**config.mk**
```make
export PLATFORM = ihp-sg13g2
export DESIGN_NAME = order_risk_gate_flat
export DESIGN_NICKNAME = d
export VERILOG_FILES = /design/src/rtl/order_risk_gate_if.sv /design/src/rtl/order_risk_gate.sv /design/src/flat_wrapper.sv
export SDC_FILE = /design/constraint.sdc
export NUM_CORES = 1
export LEC_CHECK = 0
export ABC_AREA = 1
export ABC_CLOCK_PERIOD_IN_PS = 7970
export BUFFER_PORTS_ARGS = -buffer_cell sg13g2_buf_2
export CORE_AREA = 18 18 273 276
export CTS_CLUSTER_SIZE = 4
export DETAILED_ROUTE_END_ITERATION = 10
export DIE_AREA = 0 0 291 294
export PLACE_DENSITY = 0.67
export SYNTH_ARGS = -nofsm -noshare
export SYNTH_HDL_FRONTEND = slang
export SYNTH_SLANG_ARGS = --single-unit
```
**constraint.sdc**
```tcl
create_clock -name clk -period 7.97 [get_ports clk]
set_clock_uncertainty 0.05 [all_clocks]
set_input_delay 0.797 -clock clk [delete_from_list [all_inputs] [get_ports clk]]
set_output_delay 0.797 -clock clk [all_outputs]
set_load 0.03 [all_outputs]
```
**src/rtl/order_risk_gate_if.sv**
```systemverilog
// order_risk_gate_if: valid/ready order bus from the risk gate to the
// order encoder.
//   master (risk gate): drives ord_valid/ord_side/ord_price/ord_qty/ord_inst/ord_id
//                       and samples ord_ready
//   slave  (encoder)  : samples the order fields and drives ord_ready
`ifndef PRICE_W
`define PRICE_W 32
`endif
`ifndef SIZE_W
`define SIZE_W 16
`endif
`ifndef INST_ID_W
`define INST_ID_W 8
`endif

interface order_risk_gate_if #(
    parameter int ORDER_ID_W = 16
);
    logic                   ord_valid;
    logic                   ord_ready;
    logic                   ord_side;
    logic [`PRICE_W-1:0]    ord_price;
    logic [`SIZE_W-1:0]     ord_qty;
    logic [`INST_ID_W-1:0]  ord_inst;
    logic [ORDER_ID_W-1:0]  ord_id;

    modport master (
        output ord_valid, ord_side, ord_price, ord_qty, ord_inst, ord_id,
        input  ord_ready
    );

    modport slave (
        input  ord_valid, ord_side, ord_price, ord_qty, ord_inst, ord_id,
        output ord_ready
    );
endinterface

```
**src/rtl/order_risk_gate.sv**
```systemverilog
// order_risk_gate: pre-trade risk gate and single-entry order register.
// A strategy signal is checked (kill switch, instrument, busy slot, qty,
// price band, net position, token-bucket rate) in the cycle it arrives; an
// accepted signal is presented as a held order on the next cycle.
// Ports:
//   clk, rst_n            clock, async active-low reset
//   enable, pos_clear     kill switch / synchronous clear of all positions
//   sig_*                 one-cycle strategy signal
//   max_order_qty, price_lo, price_hi, pos_limit   risk limits
//   ord (master)          order bus toward the encoder
//   accept_cnt, reject_cnt, last_reject            saturating stats, last reason
`ifndef PRICE_W
`define PRICE_W 32
`endif
`ifndef SIZE_W
`define SIZE_W 16
`endif
`ifndef INST_ID_W
`define INST_ID_W 8
`endif

module order_risk_gate #(
    parameter int NUM_INST      = 4,
    parameter int POS_W         = 24,
    parameter int TOKEN_MAX     = 8,
    parameter int REFILL_CYCLES = 1000,
    parameter int ORDER_ID_W    = 16
) (
    input  logic                  clk,
    input  logic                  rst_n,
    input  logic                  enable,
    input  logic                  pos_clear,
    input  logic                  sig_valid,
    input  logic                  sig_side,
    input  logic [`PRICE_W-1:0]   sig_price,
    input  logic [`SIZE_W-1:0]    sig_qty,
    input  logic [`INST_ID_W-1:0] sig_inst,
    input  logic [`SIZE_W-1:0]    max_order_qty,
    input  logic [`PRICE_W-1:0]   price_lo,
    input  logic [`PRICE_W-1:0]   price_hi,
    input  logic [POS_W-2:0]      pos_limit,
    order_risk_gate_if.master     ord,
    output logic [31:0]           accept_cnt,
    output logic [31:0]           reject_cnt,
    output logic [2:0]            last_reject
);
    localparam int INST_IDX_W = (NUM_INST > 1) ? $clog2(NUM_INST) : 1;
    localparam int TOK_W      = $clog2(TOKEN_MAX + 1);
    localparam int REF_W      = (REFILL_CYCLES > 1) ? $clog2(REFILL_CYCLES) : 1;
    localparam logic [TOK_W-1:0] TOK_FULL = TOK_W'(TOKEN_MAX);
    localparam logic [REF_W-1:0] REF_LAST = REF_W'(REFILL_CYCLES - 1);

    typedef enum logic [2:0] {
        RSN_NONE     = 3'd0,
        RSN_DISABLED = 3'd1,
        RSN_BAD_INST = 3'd2,
        RSN_BUSY     = 3'd3,
        RSN_QTY      = 3'd4,
        RSN_PRICE    = 3'd5,
        RSN_POSITION = 3'd6,
        RSN_RATE     = 3'd7
    } reason_e;

    logic signed [POS_W-1:0] pos_q [NUM_INST];
    logic signed [POS_W-1:0] pos_d [NUM_INST];
    logic [ORDER_ID_W-1:0]   next_id_q, next_id_d;
    logic [TOK_W-1:0]        tokens_q, tokens_d;
    logic [REF_W-1:0]        refill_cnt_q, refill_cnt_d;
    logic                    ord_valid_q, ord_valid_d;
    logic                    ord_side_q, ord_side_d;
    logic [`PRICE_W-1:0]     ord_price_q, ord_price_d;
    logic [`SIZE_W-1:0]      ord_qty_q, ord_qty_d;
    logic [`INST_ID_W-1:0]   ord_inst_q, ord_inst_d;
    logic [ORDER_ID_W-1:0]   ord_id_q, ord_id_d;
    logic [31:0]             accept_cnt_q, accept_cnt_d;
    logic [31:0]             reject_cnt_q, reject_cnt_d;
    logic [2:0]              last_reject_q, last_reject_d;

    logic [INST_IDX_W-1:0]   inst_idx_s;
    logic signed [POS_W:0]   pos_ext_s, qty_ext_s, proj_s, lim_s;
    logic                    busy_s, refill_wrap_s, accept_s, reject_s;
    reason_e                 reason_s;

    // Risk checks: first failing check in priority order sets the reason.
    always_comb begin
        busy_s     = ord_valid_q && !ord.ord_ready;
        inst_idx_s = sig_inst[INST_IDX_W-1:0];
        pos_ext_s  = {pos_q[inst_idx_s][POS_W-1], pos_q[inst_idx_s]};
        qty_ext_s  = $signed({{(POS_W + 1 - `SIZE_W){1'b0}}, sig_qty});
        // Projection is one bit wider than the position so it cannot wrap.
        proj_s     = sig_side ? (pos_ext_s + qty_ext_s) : (pos_ext_s - qty_ext_s);
        lim_s      = $signed({2'b00, pos_limit});
        reason_s   = RSN_NONE;
        if (!enable || pos_clear) begin
            reason_s = RSN_DISABLED;
        end else if (32'(sig_inst) >= 32'(NUM_INST)) begin
            reason_s = RSN_BAD_INST;
        end else if (busy_s) begin
            reason_s = RSN_BUSY;
        end else if ((sig_qty == {`SIZE_W{1'b0}}) || (sig_qty > max_order_qty)) begin
            reason_s = RSN_QTY;
        end else if ((sig_price < price_lo) || (sig_price > price_hi)) begin
            reason_s = RSN_PRICE;
        end else if ((proj_s > lim_s) || (proj_s < -lim_s)) begin
            reason_s = RSN_POSITION;
        end else if (tokens_q == {TOK_W{1'b0}}) begin
            reason_s = RSN_RATE;
        end else begin
            reason_s = RSN_NONE;
        end
        accept_s = sig_valid && (reason_s == RSN_NONE);
        reject_s = sig_valid && (reason_s != RSN_NONE);
    end

    // Next-state: positions, order slot, ID, token bucket and statistics.
    always_comb begin
        for (int i = 0; i < NUM_INST; i++) begin
            if (pos_clear) begin
                pos_d[i] = {POS_W{1'b0}};
            end else if (accept_s && (inst_idx_s == INST_IDX_W'(i))) begin
                pos_d[i] = proj_s[POS_W-1:0];
            end else begin
                pos_d[i] = pos_q[i];
            end
        end

        ord_valid_d = ord_valid_q;
        ord_side_d  = ord_side_q;
        ord_price_d = ord_price_q;
        ord_qty_d   = ord_qty_q;
        ord_inst_d  = ord_inst_q;
        ord_id_d    = ord_id_q;
        next_id_d   = next_id_q;
        // Accept is never granted while busy, so loading here cannot
        // overwrite an order still waiting for ord_ready.
        if (accept_s) begin
            ord_valid_d = 1'b1;
            ord_side_d  = sig_side;
            ord_price_d = sig_price;
            ord_qty_d   = sig_qty;
            ord_inst_d  = sig_inst;
            ord_id_d    = next_id_q;
            next_id_d   = next_id_q + {{(ORDER_ID_W-1){1'b0}}, 1'b1};
        end else if (ord_valid_q && ord.ord_ready) begin
            ord_valid_d = 1'b0;
        end else begin
            ord_valid_d = ord_valid_q;
        end

        refill_wrap_s = (refill_cnt_q == REF_LAST);
        refill_cnt_d  = refill_wrap_s ? {REF_W{1'b0}} : (refill_cnt_q + {{(REF_W-1){1'b0}}, 1'b1});
        case ({refill_wrap_s, accept_s})
            2'b10:   tokens_d = (tokens_q < TOK_FULL) ? (tokens_q + {{(TOK_W-1){1'b0}}, 1'b1}) : tokens_q;
            2'b01:   tokens_d = tokens_q - {{(TOK_W-1){1'b0}}, 1'b1};
            default: tokens_d = tokens_q;
        endcase

        accept_cnt_d  = (accept_s && (accept_cnt_q != 32'hFFFF_FFFF)) ? (accept_cnt_q + 32'd1) : accept_cnt_q;
        reject_cnt_d  = (reject_s && (reject_cnt_q != 32'hFFFF_FFFF)) ? (reject_cnt_q + 32'd1) : reject_cnt_q;
        last_reject_d = reject_s ? reason_s : last_reject_q;
    end

    // State registers; reset refills the bucket and drops any held order.
    always_ff @(posedge clk or negedge rst_n) begin
        if (!rst_n) begin
            for (int i = 0; i < NUM_INST; i++) begin
                pos_q[i] <= {POS_W{1'b0}};
            end
            next_id_q     <= {ORDER_ID_W{1'b0}};
            tokens_q      <= TOK_FULL;
            refill_cnt_q  <= {REF_W{1'b0}};
            ord_valid_q   <= 1'b0;
            ord_side_q    <= 1'b0;
            ord_price_q   <= {`PRICE_W{1'b0}};
            ord_qty_q     <= {`SIZE_W{1'b0}};
            ord_inst_q    <= {`INST_ID_W{1'b0}};
            ord_id_q      <= {ORDER_ID_W{1'b0}};
            accept_cnt_q  <= 32'd0;
            reject_cnt_q  <= 32'd0;
            last_reject_q <= 3'd0;
        end else begin
            for (int i = 0; i < NUM_INST; i++) begin
                pos_q[i] <= pos_d[i];
            end
            next_id_q     <= next_id_d;
            tokens_q      <= tokens_d;
            refill_cnt_q  <= refill_cnt_d;
            ord_valid_q   <= ord_valid_d;
            ord_side_q    <= ord_side_d;
            ord_price_q   <= ord_price_d;
            ord_qty_q     <= ord_qty_d;
            ord_inst_q    <= ord_inst_d;
            ord_id_q      <= ord_id_d;
            accept_cnt_q  <= accept_cnt_d;
            reject_cnt_q  <= reject_cnt_d;
            last_reject_q <= last_reject_d;
        end
    end

    assign ord.ord_valid = ord_valid_q;
    assign ord.ord_side  = ord_side_q;
    assign ord.ord_price = ord_price_q;
    assign ord.ord_qty   = ord_qty_q;
    assign ord.ord_inst  = ord_inst_q;
    assign ord.ord_id    = ord_id_q;
    assign accept_cnt    = accept_cnt_q;
    assign reject_cnt    = reject_cnt_q;
    assign last_reject   = last_reject_q;
endmodule

```
**src/flat_wrapper.sv**
```systemverilog
// flat-port wrapper written by rule: the top's interface ports become plain ports
module order_risk_gate_flat 
#(
    parameter int NUM_INST      = 4,
    parameter int POS_W         = 24,
    parameter int TOKEN_MAX     = 8,
    parameter int REFILL_CYCLES = 1000,
    parameter int ORDER_ID_W    = 16
)
  (clk, rst_n, enable, pos_clear, sig_valid, sig_side, sig_price, sig_qty, sig_inst, max_order_qty, price_lo, price_hi, pos_limit, accept_cnt, reject_cnt, last_reject, ord_ord_valid, ord_ord_side, ord_ord_price, ord_ord_qty, ord_ord_inst, ord_ord_id, ord_ord_ready);
  order_risk_gate_if #(.ORDER_ID_W(ORDER_ID_W)) ord_i ();
  input  logic clk;
  input  logic rst_n;
  input  logic enable;
  input  logic pos_clear;
  input  logic sig_valid;
  input  logic sig_side;
  input  logic [`PRICE_W-1:0] sig_price;
  input  logic [`SIZE_W-1:0] sig_qty;
  input  logic [`INST_ID_W-1:0] sig_inst;
  input  logic [`SIZE_W-1:0] max_order_qty;
  input  logic [`PRICE_W-1:0] price_lo;
  input  logic [`PRICE_W-1:0] price_hi;
  input  logic [POS_W-2:0] pos_limit;
  output logic [31:0] accept_cnt;
  output logic [31:0] reject_cnt;
  output logic [2:0] last_reject;
  output wire logic [$bits(ord_i.ord_valid)-1:0] ord_ord_valid;
  output wire logic [$bits(ord_i.ord_side)-1:0] ord_ord_side;
  output wire logic [$bits(ord_i.ord_price)-1:0] ord_ord_price;
  output wire logic [$bits(ord_i.ord_qty)-1:0] ord_ord_qty;
  output wire logic [$bits(ord_i.ord_inst)-1:0] ord_ord_inst;
  output wire logic [$bits(ord_i.ord_id)-1:0] ord_ord_id;
  input wire logic [$bits(ord_i.ord_ready)-1:0] ord_ord_ready;
  assign ord_ord_valid = ord_i.ord_valid;
  assign ord_ord_side = ord_i.ord_side;
  assign ord_ord_price = ord_i.ord_price;
  assign ord_ord_qty = ord_i.ord_qty;
  assign ord_ord_inst = ord_i.ord_inst;
  assign ord_ord_id = ord_i.ord_id;
  assign ord_i.ord_ready = ord_ord_ready;
  order_risk_gate #(.NUM_INST(NUM_INST), .POS_W(POS_W), .TOKEN_MAX(TOKEN_MAX), .REFILL_CYCLES(REFILL_CYCLES), .ORDER_ID_W(ORDER_ID_W)) u_core (.clk(clk), .rst_n(rst_n), .enable(enable), .pos_clear(pos_clear), .sig_valid(sig_valid), .sig_side(sig_side), .sig_price(sig_price), .sig_qty(sig_qty), .sig_inst(sig_inst), .max_order_qty(max_order_qty), .price_lo(price_lo), .price_hi(price_hi), .pos_limit(pos_limit), .ord(ord_i), .accept_cnt(accept_cnt), .reject_cnt(reject_cnt), .last_reject(last_reject));
endmodule
```
==> out/qor.yml, run 1 <==
clock_tree:
  root_buffer: "buf_8"
  numCtsBuffers: 84
  clk_latency_ns: 0.39
  cts_resized: 0
  cts_hold_buf: 0
  cts_sinks: 267
  cts.path.max_buffers: 3
  tritoncts: "done"
  path_clk_slew_ns: 0.02
  cts_setup_buffers: 0
  htree_levels: 4
worst_setup_path:
  path_buf_inv: 11
  required_ns: 8.20
  worstPathArrival_ns: 5.72
  crit_start: "sig_inst[1]"
  r2r_slack_ns: 3.04
  rr_worst_depth: 42
  max_stage_delay_ns: 0.21
  critPathLaunchType: "primary input"
  critPathTopFamily: "simple AND/OR/NAND/NOR gates"
  worst_path_max_delay_cell: "buf_1"
  crit_fanout: 8
  crit_path_end: "u_core.ord.ord_price[9]$_DFFE_PN0P_"
  worstSetupEndpointType: "flip-flop"
  cp.depth: 44
  critPathKind: "primary input to flip-flop"
  timing.rr.end: "u_core.ord.ord_price[9]$_DFFE_PN0P_"
  crit-reg2reg-launch: "u_core.pos_q[0]$_DFFE_PN0P_"
synthesis:
  yosysSeqAreaShare: 0.453
  ys_warn_count: 1
  avgSynthCellArea_um2: 14.3
  syn_inst: 2014
  synth_area_mm2: 0.0289
  synth_nets: 2180
  synth_ff_type: "dfrbpq_1"
  synth_seq_cells: 267
  synthDistinctLibCells: 39
timing:
  whs_ns: 0.216
  slew_viol_final: 0
  fin_setup_tns_ns: 0
  period_share: 0.690
  final-setup-viol-count: 0
  maxSlewHeadroom: 0.775
  rsz0062_at_grt: "no"
  max_freq_ghz: 0.182
  post-route-min-period_ns: 5.50
  fanout_violations: 1
  final-hold-violation-count: 0
  worst_pin_slew_ns: 0.564
power:
  p_leak_nw: 2110
  peakVddDrop_mv: 2.71
  total_power_mw: 5.19
  power_density_mw_per_mm2: 145
floorplan:
  core_area_mm2: 0.0654
  n_tap_cell: 0
  fp.dieH_um: 294
  die_x_um: 291
  num_io_pins: 307
  dieArea_mm2: 0.0856
  std_cell_rows: 68
  initial_core_util: 0.442
layout:
  most-common-layout-cells: "nand2_1, buf_2, dfrbpq_1, inv_1, nor2_1"
  final_util: 0.547
  antenna_cells: 0
  nets: 2598
  flow.area_growth_from_synthesis_pct: 23.9
  final_common_cell: "nand2_1"
  drive_gt1_frac: 0.219
drt:
  avgRoutedWirePerCell_um: 26.0
  wl_metal3_mm: 28.0
  drt_iter0_markers: 774
  ant_nets: 0
  dr_wl_metal4_mm: 2.37
  routed_wl_mm: 63.6
  dr.pass1.iters: 5
  metal2_length_mm: 33.2
  via_per_inst: 5.91
  route.vias.total: 14400
  drc: 0
hold_path:
  holdCritPathClass: "flip-flop to flip-flop"
status:
  violations: "max-fanout violations"
  outcome: "finished with violations"
global_route:
  antenna_found_initial: 0
  grt_start_max_net_pins: 17
  grt_overflow_total: 0
  grt_pass1_vias: 14800
  grt_pass1_wl_mm: 98.8
  grtUsageTotal: 0.0961
run:
  max_cap_violations: 0
placed_design:
  portBuffers: 306
  place_congestion: 0.547
  dp_hpwl_mm: 50.9
[stage by stage]
| step | instances | cell area (µm²) | worst slack, ns |
|---|---|---|---|
| floorplan | 2014 | 28900 | 3.91 |
| global placement | 2346 | 31400 | 2.27 |
| detailed placement | 2346 | 31400 | 2.09 |
| CTS | 2444 | 35800 | 2.51 |
| global route | 2444 | 35800 | 1.91 |
| finish | 2444 | 35800 | 2.47 |
[worst min path at each step]
stage | end | cells past startpoint | start | slack (ns)
2_1_floorplan | u_core.refill_cnt_q[0]$_DFF_PN0_ | 1 | u_core.refill_cnt_q[0]$_DFF_PN0_ | 0.20
3_3_place_gp | u_core.refill_cnt_q[0]$_DFF_PN0_ | 1 | u_core.refill_cnt_q[0]$_DFF_PN0_ | 0.21
3_5_place_dp | u_core.refill_cnt_q[0]$_DFF_PN0_ | 1 | u_core.refill_cnt_q[0]$_DFF_PN0_ | 0.21
4_1_cts | u_core.refill_cnt_q[0]$_DFF_PN0_ | 1 | u_core.refill_cnt_q[0]$_DFF_PN0_ | 0.22
5_1_grt | u_core.ord.ord_inst[4]$_DFFE_PN0P_ | 1 | u_core.ord.ord_inst[4]$_DFFE_PN0P_ | 0.23
6_report | u_core.refill_cnt_q[0]$_DFF_PN0_ | 1 | u_core.refill_cnt_q[0]$_DFF_PN0_ | 0.22
[cells in the mapped netlist, types with 2 or more instances]
cell,count,share of area
and2_1,16,0.0050
dfrbpq_1,267,0.45
a21o_1,6,0.0026
a221oi_1,15,0.0075
nor2_1,218,0.055
inv_2,12,0.0030
buf_4,15,0.0075
nand2b_1,41,0.013
nor4_1,14,0.0053
or2_1,3,0.00094
nand2_2,57,0.021
inv_4,5,0.0019
nand3b_1,4,0.0018
buf_1,33,0.0083
inv_1,246,0.046
buf_16,3,0.0047
xnor2_1,123,0.062
buf_2,30,0.0094
a22oi_1,73,0.027
inv_16,2,0.0024
mux2_1,11,0.0069
nor3_1,26,0.0082
o21ai_1,145,0.046
a21oi_2,7,0.0035
a21oi_1,103,0.032
and3_1,8,0.0035
nand4_1,13,0.0049
buf_8,11,0.0090
nor2_2,37,0.014
nor2b_2,2,0.00088
nor3_2,8,0.0045
xor2_1,18,0.0090
nor2b_1,39,0.012
nand3_1,77,0.024
nand2_1,322,0.081
[layer usage]
metal,part of all wire,up-vias,track usage
Metal1,-,7514,-
Metal2,0.52,6611,0.239
Metal3,0.44,316,0.150
Metal4,0.037,2,0.00503
Metal5,0.000031,-,0
[state kept, by name, indices dropped and copies added (netlist names)]
name	cells
u_core.pos_q	96
u_core.accept_cnt	32
u_core.ord.ord_price	32
u_core.reject_cnt	32
u_core.next_id_q	16
u_core.ord.ord_id	16
u_core.ord.ord_qty	16
u_core.refill_cnt_q	10
u_core.ord.ord_inst	8
u_core.tokens_q	4
u_core.last_reject	3
u_core.ord.ord_side	1
u_core.ord.ord_valid	1
[report_power, final]
group	switching [mW]	internal, mW
combinational	0.462	0.281
sequential	0.0676	2.03
clock	0.594	1.75
[layout make-up]
class                           instances  area (µm²)
Multi-Input combinational cell       1389       13100
Inverter                              266        1570
Timing Repair Buffer                  424        3630
Clock buffer                           97        4380
Sequential cell                       267       13100
Clock inverter                          1        5.44
Fill cell                            3596       29600
[kinds of logic (layout without fill, tap and decap cells)]
family | after synthesis | after routing | synth area share
multiplexers | 11 | 11 | 0.00691
flip-flops | 267 | 267 | 0.453
buffers and inverters | 358 | 788 | 0.0932
AND/OR/NAND/NOR | 888 | 888 | 0.257
XOR/XNOR | 141 | 141 | 0.0709
AO/OA/AOI/OAI | 349 | 349 | 0.119
Note: power is estimated with default switching activity, not from simulation.
==> run 2: changes to the inputs <==
Settings changed: ABC_CLOCK_PERIOD_IN_PS 7970 to 4950, PLACE_DENSITY 0.67 to 0.69.
Clock period 7.97 ns to 4.95 ns, I/O delays scaled along.
==> out/qor.yml, run 2 (same netlist as run 1, synthesis figures left out) <==
power:
  peakVddDrop_mv: 4.04  # +49%
  power_density_mw_per_mm2: 233  # +61%
  p_leak_nw: 2100  # -0.71%
  total_power_mw: 8.38  # +61%
global_route:
  grt_start_max_net_pins: 17  # unchanged
  grt_overflow_total: 0  # unchanged
  grtUsageTotal: 0.0971  # +0.000959
  grt_pass1_vias: 14700  # -1.1%
  grt_pass1_wl_mm: 99.4  # +0.56%
  antenna_found_initial: 0  # unchanged
worst_setup_path:
  cpMostUsedCell: "nand2_2"
  critPathLaunchType: "primary input"
  critPathKind: "primary input to flip-flop"
  required_ns: 5.16  # -3.04 ns
  worstSetupEndpointType: "flip-flop"
  worstPathArrival_ns: 4.54  # -1.18 ns
  max_stage_delay_ns: 0.23  # +0.02 ns
  crit_fanout: 8  # unchanged
  worst_path_max_delay_cell: "a221oi_1"
drt:
  top_layer: "Metal5"
  wl_metal3_mm: 27.8  # -0.72%
  drt_iter0_markers: 846  # +9.3%
  dr.pass1.iters: 4  # -1
  via_per_inst: 5.95  # +0.66%
  metal2_length_mm: 34.2  # +3.2%
  routed_wl_mm: 64.6  # +1.7%
  dr_wl_metal4_mm: 2.50  # +5.6%
  route.vias.total: 14600  # +1.4%
  avgRoutedWirePerCell_um: 26.3  # +1.0%
  drc: 0  # unchanged
  ant_nets: 0  # unchanged
clock_tree:
  htree_levels: 4  # unchanged
  numCtsBuffers: 84  # unchanged
  clk_latency_ns: 0.39  # about the same
  cts_resized: 0  # unchanged
  cts_sinks: 267  # unchanged
  root_buffer: "buf_8"
  tritoncts: "done"
  cts_setup_buffers: 0  # unchanged
  path_clk_slew_ns: 0.02  # about the same
  cts.path.max_buffers: 3  # unchanged
  cts_hold_buf: 0  # unchanged
layout:
  largest_reg_flops: 96  # unchanged
  final_area_mm2: 0.0359  # +0.42%
  regMostFlops: "u_core.pos_q"
  drive_gt1_frac: 0.221  # +0.00174
  nets: 2615  # +0.65%
  fillers: 3623  # +0.75%
  flow.area_growth_from_synthesis_pct: 24.4
  final_common_cell: "nand2_1"
  antenna_cells: 0  # unchanged
  most-common-layout-cells: "nand2_1, buf_2, dfrbpq_1, inv_1, nor2_1"
status:
  violations: "max-fanout violations"
  outcome: "finished with violations"
placed_design:
  portBuffers: 306  # unchanged
  dp_hpwl_mm: 52.3  # +2.7%
  pre_cts_ws_ns: 0.264  # -1.83 ns
  dpl_cell_area_mm2: 0.0315  # +0.47%
  place_congestion: 0.554  # +1.3%
timing:
  fin_setup_tns_ns: 0  # unchanged
  final-hold-violation-count: 0  # unchanged
  slew_viol_final: 0  # unchanged
  period_share: 0.875
  fanout_violations: 1  # unchanged
  post-route-min-period_ns: 4.33
  maxSlewHeadroom: 0.778  # +0.00314
  final-setup-viol-count: 0  # unchanged
  worst_slack_ns: 0.620  # -1.85 ns
  whs_ns: 0.214  # -0.00236 ns
  rsz0062_at_grt: "no"
  max_freq_ghz: 0.231
  worst_pin_slew_ns: 0.557  # -0.00788 ns
floorplan:
  num_io_pins: 307  # unchanged
  std_cell_rows: 68  # unchanged
  initial_core_util: 0.442  # unchanged
  n_tap_cell: 0  # unchanged
  die_x_um: 291  # unchanged
  fp.dieH_um: 294  # unchanged
  core_area_mm2: 0.0654  # unchanged
  dieArea_mm2: 0.0856  # unchanged
run:
  max_cap_violations: 0  # unchanged
hold_path:
  holdCritPathClass: "primary input to flip-flop"
## run 2: cell count changes in the layout (fill, tap and decap cells not counted), sizes merged
cell | before | now
buf | 521 | 538
## run 2: worst paths after layout
check                      depth (start not counted)                           endpoint  slack, ns                             start
max in group asynchronous                          6       u_core.pos_q[36]$_DFFE_PN0P_       3.24                             rst_n
min in group asynchronous                          1  u_core.reject_cnt[15]$_DFFE_PN0P_       0.30                             rst_n
hold / removal                                     2  u_core.last_reject[2]$_DFFE_PN0P_       0.21                         sig_valid
hold reg to reg                                    1   u_core.refill_cnt_q[0]$_DFF_PN0_       0.22  u_core.refill_cnt_q[0]$_DFF_PN0_
setup reg to reg                                  39       u_core.pos_q[95]$_DFFE_PN0P_       0.81       u_core.pos_q[1]$_DFFE_PN0P_
setup / recovery                                  38       u_core.pos_q[95]$_DFFE_PN0P_       0.62                       sig_inst[1]
## run 2: critical path: cells and delay by family
family,cells,cell delay (ns)
XOR/XNOR,1,0.17
AO/OA/AOI/OAI,3,0.49
AND/OR/NAND/NOR,25,2.32
buffers and inverters,9,1.06
## run 2: final cells by class
| type | count | area, µm² | area share |
|---|---|---|---|
| multi-input combinational | 1389 | 13100 | 0.365 |
| sequential | 267 | 13100 | 0.364 |
| clock buffer | 97 | 4380 | 0.122 |
| timing repair buffer | 441 | 3780 | 0.105 |
| inverter | 266 | 1570 | 0.0436 |
| clock inverter | 1 | 5.44 | 0.000152 |
## run 2: report_power, final
part           switching [mW]  internal, mW  total [mW]
registers               0.111          3.27        3.38
clock network           0.947          2.82        3.76
logic                   0.768         0.461        1.23
total                    1.83          6.55        8.38
## run 2: metrics by stage
| stage | std cells | util |
|---|---|---|
| CTS | 2461 | 0.549 |
| floorplan | 2014 | - |
| detailed placement | 2363 | 0.482 |
| finish | 2461 | 0.549 |
| global placement | 2363 | 0.482 |
| global route | 2461 | 0.549 |
## run 2: routing by layer
layer   GRT usage  up-vias
Metal1          -     7566
Metal2      0.247     6688
Metal3      0.148      378
Metal4    0.00345        8
Metal5   0.000401        -
